$ cat src/rtl/rom_load_pkg.sv
// rom_load_pkg
//   Shared types and constants for the cartridge ROM loader:
//   - load_state_t : loader FSM states (EMPTY, LOADING, READY)
//   - MEM_SEL_*    : memory select encodings (PRG / CHR)
//   - ERR_*        : bit positions inside err_flags
//   - rom_entry_t  : one queued byte write {sel, addr, data}, 25 bits
//   - addr_in_range: true when a byte address fits in an aw-bit memory
package rom_load_pkg;

    typedef enum logic [1:0] {
        EMPTY   = 2'd0,
        LOADING = 2'd1,
        READY   = 2'd2
    } load_state_t;

    localparam logic MEM_SEL_PRG = 1'b0;
    localparam logic MEM_SEL_CHR = 1'b1;

    localparam int ERR_OVERFLOW  = 0;
    localparam int ERR_RANGE     = 1;
    localparam int ERR_COLLISION = 2;

    typedef struct packed {
        logic        sel;
        logic [15:0] addr;
        logic [7:0]  data;
    } rom_entry_t;

    function automatic logic addr_in_range(input logic [15:0] addr, input int aw);
        return (32'(addr) >> aw) == 32'd0;
    endfunction

endpackage

$ cat src/rtl/rom_load_fifo.sv
// rom_load_fifo
//   Synchronous write queue, DEPTH x rom_entry_t, with a show-ahead head.
//   Ports:
//     clk, reset       clock, asynchronous active-high reset (empties the queue)
//     push, push_entry enqueue request and data (ignored when full unless popping)
//     pop              dequeue request (ignored when empty)
//     head             current head entry (valid while !empty)
//     full, empty      occupancy flags
module rom_load_fifo
    import rom_load_pkg::*;
#(
    parameter int DEPTH = 8
) (
    input  logic       clk,
    input  logic       reset,
    input  logic       push,
    input  rom_entry_t push_entry,
    input  logic       pop,
    output rom_entry_t head,
    output logic       full,
    output logic       empty
);

    localparam int AW = $clog2(DEPTH);

    rom_entry_t storage [DEPTH];
    // One extra pointer bit distinguishes full from empty.
    logic [AW:0] wr_ptr_reg;
    logic [AW:0] rd_ptr_reg;
    logic        do_push;
    logic        do_pop;

    assign empty   = (wr_ptr_reg == rd_ptr_reg);
    assign full    = (wr_ptr_reg[AW] != rd_ptr_reg[AW]) &&
                     (wr_ptr_reg[AW-1:0] == rd_ptr_reg[AW-1:0]);
    assign do_pop  = pop & ~empty;
    // A push into a full queue is legal when the head leaves in the same cycle.
    assign do_push = push & (~full | do_pop);
    assign head    = storage[rd_ptr_reg[AW-1:0]];

    always_ff @(posedge clk) begin
        if (do_push) begin
            storage[wr_ptr_reg[AW-1:0]] <= push_entry;
        end
    end

    always_ff @(posedge clk or posedge reset) begin
        if (reset) begin
            wr_ptr_reg <= '0;
            rd_ptr_reg <= '0;
        end else begin
            if (do_push) wr_ptr_reg <= wr_ptr_reg + 1'b1;
            if (do_pop)  rd_ptr_reg <= rd_ptr_reg + 1'b1;
        end
    end

endmodule

$ cat src/rtl/game_rom_loader.sv
// game_rom_loader
//   Receives PRG/CHR byte-write strobes from the SoC cartridge loader, queues
//   them and commits them to the NES-side ROM memories. Holds the NES core in
//   reset until loading has been quiet for IDLE_CYCLES cycles.
//   Optional feature macro: LOAD_CHECKSUM_EN (16-bit sum of committed bytes;
//   when undefined the checksum output is tied to zero).
//   Ports:
//     clk, reset                 clock, asynchronous active-high reset
//     rom_data, rom_addr         conduit byte and byte address
//     prg_rom_write, chr_rom_write  level strobes, rising edge = one write
//     mem_we/sel/addr/wdata      write request to ROM memories (sel 0=PRG 1=CHR)
//     mem_ready                  write accepted when mem_we && mem_ready
//     nes_reset, load_done       NES core reset hold / load complete
//     byte_count                 bytes committed this load (saturating)
//     err_flags                  sticky [0] overflow, [1] range, [2] collision
//     checksum                   see LOAD_CHECKSUM_EN
module game_rom_loader
    import rom_load_pkg::*;
#(
    parameter int FIFO_DEPTH  = 8,
    parameter int PRG_AW      = 15,
    parameter int CHR_AW      = 13,
    parameter int IDLE_CYCLES = 4096
) (
    input  logic        clk,
    input  logic        reset,
    input  logic [7:0]  rom_data,
    input  logic [15:0] rom_addr,
    input  logic        prg_rom_write,
    input  logic        chr_rom_write,
    output logic        mem_we,
    output logic        mem_sel,
    output logic [15:0] mem_addr,
    output logic [7:0]  mem_wdata,
    input  logic        mem_ready,
    output logic        nes_reset,
    output logic        load_done,
    output logic [16:0] byte_count,
    output logic [2:0]  err_flags,
    output logic [15:0] checksum
);

    localparam int TW = $clog2(IDLE_CYCLES + 1);

    load_state_t state_reg;
    logic [TW-1:0] timer_reg;
    logic          prg_q_reg, chr_q_reg;
    logic          pend_valid_reg;
    rom_entry_t    pend_entry_reg;
    logic          nes_reset_reg, load_done_reg;
    logic [16:0]   byte_count_reg;
    logic [2:0]    err_flags_reg;

    logic       prg_rise, chr_rise, edge_any, collision, in_range, accept;
    logic       edge_sel, overflow, commit;
    logic [2:0] err_set;
    rom_entry_t capture_entry, head;
    logic       fifo_full, fifo_empty;

    assign prg_rise = prg_rom_write & ~prg_q_reg;
    assign chr_rise = chr_rom_write & ~chr_q_reg;

    always_comb begin
        collision = prg_rise & chr_rise;
        edge_any  = prg_rise | chr_rise;
        // PRG wins a simultaneous edge; the CHR write is discarded.
        edge_sel  = prg_rise ? MEM_SEL_PRG : MEM_SEL_CHR;
        in_range  = (edge_sel == MEM_SEL_PRG) ? addr_in_range(rom_addr, PRG_AW)
                                              : addr_in_range(rom_addr, CHR_AW);
        accept    = edge_any & in_range;
        capture_entry = '{sel: edge_sel, addr: rom_addr, data: rom_data};
        overflow  = pend_valid_reg & fifo_full & ~commit;
        err_set                = '0;
        err_set[ERR_OVERFLOW]  = overflow;
        err_set[ERR_RANGE]     = edge_any & ~in_range;
        err_set[ERR_COLLISION] = collision;
    end

    rom_load_fifo #(.DEPTH(FIFO_DEPTH)) u_fifo (
        .clk        (clk),
        .reset      (reset),
        .push       (pend_valid_reg),
        .push_entry (pend_entry_reg),
        .pop        (commit),
        .head       (head),
        .full       (fifo_full),
        .empty      (fifo_empty)
    );

    // Head is gated so the bus reads zero whenever nothing is pending.
    assign mem_we     = ~fifo_empty;
    assign mem_sel    = fifo_empty ? MEM_SEL_PRG : head.sel;
    assign mem_addr   = fifo_empty ? 16'h0000 : head.addr;
    assign mem_wdata  = fifo_empty ? 8'h00 : head.data;
    assign commit     = mem_we & mem_ready;
    assign nes_reset  = nes_reset_reg;
    assign load_done  = load_done_reg;
    assign byte_count = byte_count_reg;
    assign err_flags  = err_flags_reg;

`ifdef LOAD_CHECKSUM_EN
    logic [15:0] checksum_reg;
    assign checksum = checksum_reg;
`else
    assign checksum = 16'h0000;
`endif

    always_ff @(posedge clk or posedge reset) begin
        if (reset) begin
            state_reg      <= EMPTY;
            timer_reg      <= '0;
            prg_q_reg      <= 1'b0;
            chr_q_reg      <= 1'b0;
            pend_valid_reg <= 1'b0;
            pend_entry_reg <= '0;
            nes_reset_reg  <= 1'b1;
            load_done_reg  <= 1'b0;
            byte_count_reg <= '0;
            err_flags_reg  <= '0;
`ifdef LOAD_CHECKSUM_EN
            checksum_reg   <= '0;
`endif
        end else begin
            prg_q_reg      <= prg_rom_write;
            chr_q_reg      <= chr_rom_write;
            pend_valid_reg <= accept;
            pend_entry_reg <= capture_entry;
            err_flags_reg  <= err_flags_reg | err_set;
            if (commit && byte_count_reg != '1) begin
                byte_count_reg <= byte_count_reg + 1'b1;
            end
`ifdef LOAD_CHECKSUM_EN
            if (commit) begin
                checksum_reg <= checksum_reg + {8'h00, mem_wdata};
            end
`endif
            case (state_reg)
                EMPTY, READY: begin
                    if (accept) begin
                        // A new load starts: counters restart, error flags persist.
                        state_reg      <= LOADING;
                        timer_reg      <= TW'(IDLE_CYCLES);
                        byte_count_reg <= '0;
                        nes_reset_reg  <= 1'b1;
                        load_done_reg  <= 1'b0;
`ifdef LOAD_CHECKSUM_EN
                        checksum_reg   <= '0;
`endif
                    end
                end
                LOADING: begin
                    // Any strobe edge, even a dropped one, proves the loader is alive.
                    if (edge_any) begin
                        timer_reg <= TW'(IDLE_CYCLES);
                    end else if (timer_reg != '0) begin
                        timer_reg <= timer_reg - 1'b1;
                    end else if (!pend_valid_reg && fifo_empty) begin
                        state_reg     <= READY;
                        nes_reset_reg <= 1'b0;
                        load_done_reg <= 1'b1;
                    end
                end
                default: begin
                    state_reg     <= EMPTY;
                    nes_reset_reg <= 1'b1;
                    load_done_reg <= 1'b0;
                end
            endcase
        end
    end

endmodule

$ cat config.mk
export PLATFORM = asap7
export DESIGN_NAME = game_rom_loader
export DESIGN_NICKNAME = d
export VERILOG_FILES = /design/src/rtl/rom_load_pkg.sv /design/src/rtl/rom_load_fifo.sv /design/src/rtl/game_rom_loader.sv
export SDC_FILE = /design/constraint.sdc
export NUM_CORES = 1
export LEC_CHECK = 0
export ABC_AREA = 1
export BUFFER_PORTS_ARGS = -buffer_cell BUFx2_ASAP7_75t_R
export CORE_MARGIN = 1
export CORE_UTILIZATION = 30
export CORNER = TC
export CTS_BUF_LIST = BUFx8_ASAP7_75t_R BUFx16f_ASAP7_75t_R
export DETAILED_ROUTE_END_ITERATION = 6
export PLACE_DENSITY = 0.46
export SLEW_MARGIN = 20
export SYNTH_ARGS = -nofsm -noshare
export SYNTH_HDL_FRONTEND = slang
export SYNTH_SLANG_ARGS = --single-unit
$ cat constraint.sdc
# times in ps, capacitances in fF
create_clock -name clk -period 855 [get_ports clk]
set_input_delay 85.5 -clock clk [delete_from_list [all_inputs] [get_ports clk]]
set_output_delay 85.5 -clock clk [all_outputs]
set_load 0.5 [all_outputs]
Word level (Yosys, flattened, before mapping)
Memories as Yosys holds them, arrays and structs flattened.
Index checks and enable logic that the tools add are counted.
{ "word_totals": {"reg_bits": 73, "mem_count": 1, "in_bits": 29, "rom_bits": 0, "latchBits": 0, "ram_bits": 200, "output_inout_bits": 64} }
{ "classes": {"multipliers": 0, "magnitude_cmp": 0, "n_eq_ne": 11, "n_mux": 29, "shift": 0, "n_addsub": 4, "n_reduce_logical": 12, "bitwise_logic": 19, "n_div": 0} }
{ "memory_table": {"columns": ["name", "depth", "width", "rd", "rd_ports_with_merged_regs", "write_ports", "line_no", "rtl"], "rows": [
  ["u_fifo.storage", 8, 25, 1, 0, 1, "rom_load_fifo.sv:26", "rom_entry_t storage [DEPTH];"]
]} }
{ "op_table": {"columns": ["operator", "n"], "rows": [
  ["$logic_not 32->1", 2],
  ["$mux 17", 3],
  ["$mux 13", 3],
  ["$pmux 13 s2", 1],
  ["$add 17x1->17 const B", 1],
  ["$ne 17x17->1 const B", 1],
  ["$mux 16", 1],
  ["$mux 1", 13],
  ["$reduce_bool 13->1", 1],
  ["$sub 13x1->13 const B", 1],
  ["$and 1x1->1", 10],
  ["$add 4x1->4 const B", 2],
  ["$mux 2", 4],
  ["$mux 8", 1],
  ["$ne 2x2->1 const B", 4],
  ["$not 1->1", 6],
  ["$eq 4x4->1", 1],
  ["$pmux 1 s2", 2],
  ["$pmux 2 s2", 1],
  ["$reduce_and 4->1", 1],
  ["$eq 3x3->1", 1],
  ["$logic_and 1x1->1", 3],
  ["$ne 3x3->1 const B", 1],
  ["$or 3x3->3", 1],
  ["9 further kinds", 10]
]} }

Logic depth before layout (Yosys ltp)
Gate-level depths: netlist of run 1.
{ "logic_depth": {"ltp_word": 8, "depth_mapped": 9} }

Hierarchy
A second synthesis of run 1 with hierarchy kept.
{ "unflattened": {"hier_cells": 1877, "area_unflattened_um2": 238.033} }
{ "modules_own_cells": {"columns": ["mod", "seq_area_each_um2", "cells_each", "area_per_inst_um2", "instances"], "rows": [
  ["rom_load_fifo", 61.353, 1498, 185.195, 1],
  ["game_rom_loader", 24.261, 379, 52.838, 1]
]} }

Least setup slack after synthesis of run 1
Ideal clock, no wire load.
{ "synth_timing": {"kind": "register -> output", "from": "reg u_fifo.wr_ptr_reg[0]", "to": "out mem_addr[10]", "slack_ps": 508.7, "path_buffers": 2, "stages_incl_launch_ff": 8, "arrival_ps": 260.8, "cell_sequence": "DFFASRHQNx1 BUFx3 XOR2x2 NOR2x1 NAND2x1 NOR2x1 BUFx2 AOI21x1"} }
{ "synth_via": {"elab_chain_len": 2} }
{ "synth_lines": {"columns": ["item", "line_no", "rtl"], "rows": [
  ["start, declared", "rom_load_fifo.sv:28", "logic [AW:0] wr_ptr_reg;"],
  ["start signal, assigned", "rom_load_fifo.sv:52", "if (do_push) wr_ptr_reg <= wr_ptr_reg + 1'b1;"],
  ["$eq 4x4->1", "rom_load_fifo.sv:33", "assign empty = (wr_ptr_reg == rd_ptr_reg);"],
  ["$mux 16", "game_rom_loader.sv:93", "assign mem_addr = fifo_empty ? 16'h0000 : head.addr;"],
  ["end, declared", "game_rom_loader.sv:33", "output logic [15:0] mem_addr,"]
]} }
No other way between the ends.

Worst setup path in the final report of run 1
{ "layout_timing": {"from": "reg u_fifo.rd_ptr_reg[0]", "to": "out mem_addr[10]"} }
{ "layout_via": {"elab_chain_len": 2, "elab_cells_between_ends": 3, "classes_between": "eq/ne (1); mux (1); memory (1)"} }
{ "layout_lines": {"columns": ["item", "line_no", "rtl"], "rows": [
  ["start, declared", "rom_load_fifo.sv:29", "logic [AW:0] rd_ptr_reg;"],
  ["start signal, assigned", "rom_load_fifo.sv:53", "if (do_pop) rd_ptr_reg <= rd_ptr_reg + 1'b1;"],
  ["$mem_v2 8x25 / $eq 4x4->1 (equally long branches)", null, null],
  ["$mux 16 *", "game_rom_loader.sv:93", null]
]} }
Every way passes the cells marked *; elsewhere a longest branch is shown, timed or not.

==> results of run 1 <==
==> through the flow <==
step / worst slack, ps / total power, mW / cell area (µm²) / std cells / hold WS, ps
global placement: 309.3 / 1.677 / 214.3 / 1940 / 55.85
CTS: 204.7 / 1.975 / 222.8 / 1997 / 1.248
finish: 210.0 / 1.960 / 223.5 / 2002 / 15.40
floorplan: 494.1 / 1.517 / 211.3 / 1750 / 53.66
detailed placement: 305.3 / 1.680 / 214.3 / 1940 / 55.92
global route: 182.1 / 2.046 / 223.5 / 2002 / 8.251
==> power by group <==
part | switching (mW) | internal [mW]
logic | 0.549 | 0.417
clock network | 0.140 | 0.154
registers | 0.0908 | 0.608
total | 0.780 | 1.18
==> repair_timing <==
| action | 4_1_cts | 5_1_grt |
|---|---|---|
| hold endpoints to repair | 25 | 1 |
| hold buffers | 25 | 1 |
| resized for setup | 0 | 0 |
==> routing by layer <==
| metal | vias up | track usage (%) |
|---|---|---|
| M7 | - | 0 |
| M6 | 0 | 0 |
| M5 | 0 | 0.8579 |
| M4 | 65 | 1.447 |
| M3 | 537 | 15.94 |
| M2 | 8202 | 18.83 |
| M1 | 5565 | - |
==> placed cells by master, fill, tap and decap left out, types with 2 or more instances in the layout <==
master	instances
NOR3x1	3
BUFx3	13
XOR2x2	16
OR3x1	152
AND2x2	10
AOI21x1	49
NOR2x1	88
DFFASRHQNx1	72
INVx3	2
BUFx6f	9
INVx2	15
XNOR2x2	3
TIELOx1	16
DFFHQNx1	200
TIEHIx1	72
OAI21x1	105
NAND3x1	4
INVx1	156
OA21x2	52
BUFx8	6
AO21x1	319
AOI211x1	2
BUFx2	102
NOR2x2	2
NAND2x1	212
NAND2x2	3
BUFx16f	16
AND3x1	7
AND4x1	51
==> how the worst min path moves through the flow <==
stage                            start                 end  slack [ps]
final                     rom_addr[12]  pend_entry_reg[20]          15
after global placement    err_flags[0]        err_flags[0]          56
after global routing      rom_addr[12]  pend_entry_reg[20]           8
after floorplan           err_flags[2]        err_flags[2]          54
after detailed placement  err_flags[2]        err_flags[2]          56
after CTS                 rom_addr[15]  pend_entry_reg[23]           1
==> layout make-up <==
type / instances / area share [%]
multi-input combinational: 1080 / 46.10
sequential: 272 / 38.31
timing repair buffer: 124 / 4.423
inverter: 163 / 3.268
tap: 243 / 3.170
clock buffer: 22 / 2.766
tie: 88 / 1.722
clock inverter: 10 / 0.2414
==> cell families (layout without fill, tap and decap cells) <==
kind of cell              after synthesis  count (layout)  synth area share, %
xor gates and xnor gates               19              19                1.469
AOI/OAI and AO/OA                     527             527                24.83
other                                   2              88              0.04216
buffers and inverters                 310             319                9.037
and+or+nand+nor                       534             534                23.36
DFF                                   272             272                41.26
==> results.toml, run 1 <==
[sta]
rsz0062_at_grt = "no"
tightest_slew_ps = 241.7
slew_violations = 0
report.final.hold_viol_count = 0
finalSetupViolCount = 0
skew_ps = 7.846
max_slew_margin_pct = 24.47
min_period_over_period_pct = 75.44
tns_ps = 0
max_freq_mhz = 1550
fin_crit_ps = 645.0

[global_route]
overflow = 0
grt_pass1_vias = 13480
grt_max_degree = 105
grt_usage_pct = 7.658
grt_pass1_wl_mm = 7.763

[detailed_routing]
wl_m3_mm = 2.562
topRoutingLayerUsed = "M5"
drc = 0
wire_per_inst_um = 2.588
wl_m2_mm = 2.257
vias = 14370
vias_per_cell = 7.177
drt_iter0_drc = 248
first_pass_iters = 5
wl_mm = 5.182
final_antenna_net_count = 0
m4_length_um = 284

[layout]
multiInputGateArea_um2 = 103.0
seq_area_um2 = 85.61
fillers = 3331
antenna_cells = 0
largest_reg_flops = 200
drive_gt1_share_pct = 14.27
layout.nets = 1776
final_core_utilization_pct = 32.52
syn2layout_area_growth_pct = 7.716

[logic_synthesis]
async_reset_ff_share_pct = 26.47
ys_seq_area_share_pct = 41.26
synthCells = 1664
ys_ff_latch = 272
ys.flop_type = "DFFHQNx1"
ys_types = 28
ys_warn_count = 1
synth_area_um2 = 207.5
ys_top_cells_by_count = "319 x AO21x1, 212 x NAND2x1, 200 x DFFHQNx1"
synth_top_cell_area_share_pct = 28.11
avgSynthCellArea_um2 = 0.1247
yosysMostFrequentCell = "AO21x1"
yosysTopAreaCell = "DFFHQNx1"
synthTopCellsByArea = "DFFHQNx1 28%, AO21x1 13%, DFFASRHQNx1 13%"

[power]
ir_worst_vdd_mv = 3.262
pwr_density_cell_nw_per_um2 = 8768
p_leak_nw = 168.9

[worst_setup_path]
worstReg2RegEnd = "u_fifo.storage[6][15]"
reg2reg_from = "u_fifo.wr_ptr_reg[1]"
path_cells = "BUFx6f > INVx3 > BUFx3 > AO21x1 > AO21x1 > AO21x1 > AOI21x1 > BUFx2"
critPathCaptureType = "primary output"
cp_max_fo = 102
reg2reg_depth = 8
cpPeakStageDelay_ps = 86
critical_path_depth = 8
path_buf_inv = 4
crit_arrival_ps = 560
r2r_setup_slack_ps = 293
critPathSlowestCell = "INVx3"
cp_common_cell = "AO21x1"
crit_path_end = "mem_addr[10]"
critPathKind = "reg -> out"
cp-start-kind = "register"
crit_family = "buffers and inverters"
crit_start = "u_fifo.rd_ptr_reg[0]"
required_ps = 770

[run]
drv_cap = 0

[clock_tree]
clk_latency_ps = 88
path_clk_slew_ps = 16
cts-root-buf = "BUFx8"
postCtsSetupBuffers = 0
cts_tree = "built"
cts-buffers-inserted = 18
cts_sinks = 272
cts_max_level = 1
cts_buffer_depth = 3

[placed_design]
hpwl_mm = 2.915
io_buffers = 76
place.gp.congestion = 0.5298

[floorplanning]
die-height_um = 28.30
die_width_um = 28.30
core_area_um2 = 687.3
dieArea_um2 = 800.8
rows = 97
io_pins = 93
start_util_pct = 30.19

[status]
status = "completed"

[min_path]
hold_depth = 2
min_path_type = "in -> reg"
Note: power is estimated with default switching activity, not from simulation.
==> run 2: changes to the inputs <==
clock period = 640 ps   (was 855 ps; I/O delays follow)
==> run 2 against run 1 <==
Net effect:
- sequential share of layout area fell by 0.51 points
- setup slack worse by 94 ps
- clock skew up 0.71 ps
- global-route usage rose by 0.065 points
- final area up 1.4%
- core utilization up 0.44 points
- register-to-register slack got worse by 160 ps
- clock power is 40% higher
- routed wire length up 1.3%
- first-iteration DRC count shrank 12%
- critical path type unchanged
- largest cell class unchanged
==> results.toml, run 2 (synthesized netlist as in run 1, its figures left out) <==
[clock_tree]
cts_buffer_depth = 3
cts-root-buf = "BUFx8"
hold_buffers = 52
cts_sinks = 272
cts_tree = "built"
path_clk_slew_ps = 16
cts_max_level = 1
postCtsSetupBuffers = 0
cts_resized = 0
clk_latency_ps = 88
cts-buffers-inserted = 18

[detailed_routing]
drt_iter0_drc = 219
first_pass_iters = 4
wl_mm = 5.248
vias = 14650
drc = 0
final_antenna_net_count = 0
wire_per_inst_um = 2.583
vias_per_cell = 7.209

[layout]
final_cell_mix = "319 x AO21x1, 212 x NAND2x1, 200 x DFFHQNx1"
stdcell_area_um2 = 226.5
antenna_cells = 0
syn2layout_area_growth_pct = 9.177
final_core_utilization_pct = 32.96
layout.nets = 1806
largest_reg_flops = 200
fillers = 3262
drive_gt1_share_pct = 15.65
layout_commonest_cell = "AO21x1"

[power]
ir_worst_vdd_mv = 3.883
pwr_density_cell_nw_per_um2 = 11700
p_leak_nw = 172.3

[sta]
finalSetupViolCount = 0
report.final.hold_viol_count = 0
rsz0062_at_grt = "no"
tightest_slew_ps = 244.6
max_freq_mhz = 1910
fin_crit_ps = 523.6
skew_ps = 8.556
max_slew_margin_pct = 23.55
holdWs_ps = 7.763
tns_ps = 0
min_period_over_period_pct = 81.82
slew_violations = 0

[worst_setup_path]
critPathCaptureType = "primary output"
cp_max_fo = 55
crit_arrival_ps = 460
worstReg2RegEnd = "u_fifo.storage[3][4]"
r2r_setup_slack_ps = 136
reg2reg_depth = 8
reg2reg_from = "u_fifo.rd_ptr_reg[1]"
cp-start-kind = "register"
critPathKind = "reg -> out"
crit_start = "u_fifo.rd_ptr_reg[1]"
required_ps = 576

[floorplanning]
die-height_um = 28.30
rows = 97
core_area_um2 = 687.3
start_util_pct = 30.19
die_width_um = 28.30
dieArea_um2 = 800.8
io_pins = 93

[global_route]
grt_pass1_vias = 13540
grt_usage_pct = 7.723
grt_pass1_wl_mm = 7.836
overflow = 0
grt_max_degree = 88

[run]
drv_cap = 0

[status]
status = "completed"

[placed_design]
placed_area_um2 = 214.9
place.gp.congestion = 0.5338
io_buffers = 76
hpwl_mm = 2.987

[min_path]
hold_path_end = "pend_entry_reg[24]"
min_path_type = "in -> reg"
hold_path.startpoint = "prg_rom_write"
hold_depth = 3
[run 2: cell count changes in the layout (fill, tap and decap cells not counted), moves of 3 or more]
cell	previous run	this run
BUFx3	13	18
BUFx2	102	128
INVx2	15	10
BUFx16f	16	19
BUFx6f	9	5
[run 2: how the worst max path moves through the flow]
stage,end
5_1_grt,mem_wdata[6]
3_3_place_gp,u_fifo.storage[0][11]
3_5_place_dp,u_fifo.storage[0][11]
2_1_floorplan,nes_reset
4_1_cts,mem_wdata[6]
6_report,mem_wdata[6]
[run 2: area by class of cell]
type / count / area [µm²] / share of cell area [%]
clock buffers: 24 / 6.678 / 2.948
clock inverters: 8 / 0.4957 / 0.2188
inverters: 163 / 7.290 / 3.218
multi-input cells: 1080 / 103.0 / 45.49
flip-flops and latches: 272 / 85.61 / 37.79
well taps: 243 / 7.086 / 3.128
tie cells: 88 / 3.849 / 1.699
repair buffers: 154 / 12.48 / 5.509
[run 2: critical path, cell delays in order (launching register included)]
cell and delay [ps]:
DFFASRHQNx1 59, BUFx6f 45, INVx2 63, BUFx6f 49
AO21x1 31, AO21x1 22, AO21x1 23, AOI21x1 19
BUFx2 28
[run 2: power by group]
group          switching (mW)  internal, mW  total, mW
sequential              0.117         0.812      0.930
clock                   0.191         0.222      0.413
combinational           0.745         0.561       1.31
total                    1.05          1.60       2.65
[run 2: layer usage]
layer  wire (µm)  GRT usage, %
M7             0             0
M6             0             0
M5            91        0.9377
M4           295         1.452
M3          2601         16.46
M2          2259         18.46
[run 2: through the flow]
stage	setup slack [ps]	instances	total power [mW]
2_1_floorplan	300.6	1750	2.026
3_3_place_gp	191.1	1946	2.239
3_5_place_dp	188.9	1946	2.245
4_1_cts	118.4	2030	2.660
5_1_grt	97.68	2032	2.758
6_report	116.4	2032	2.650
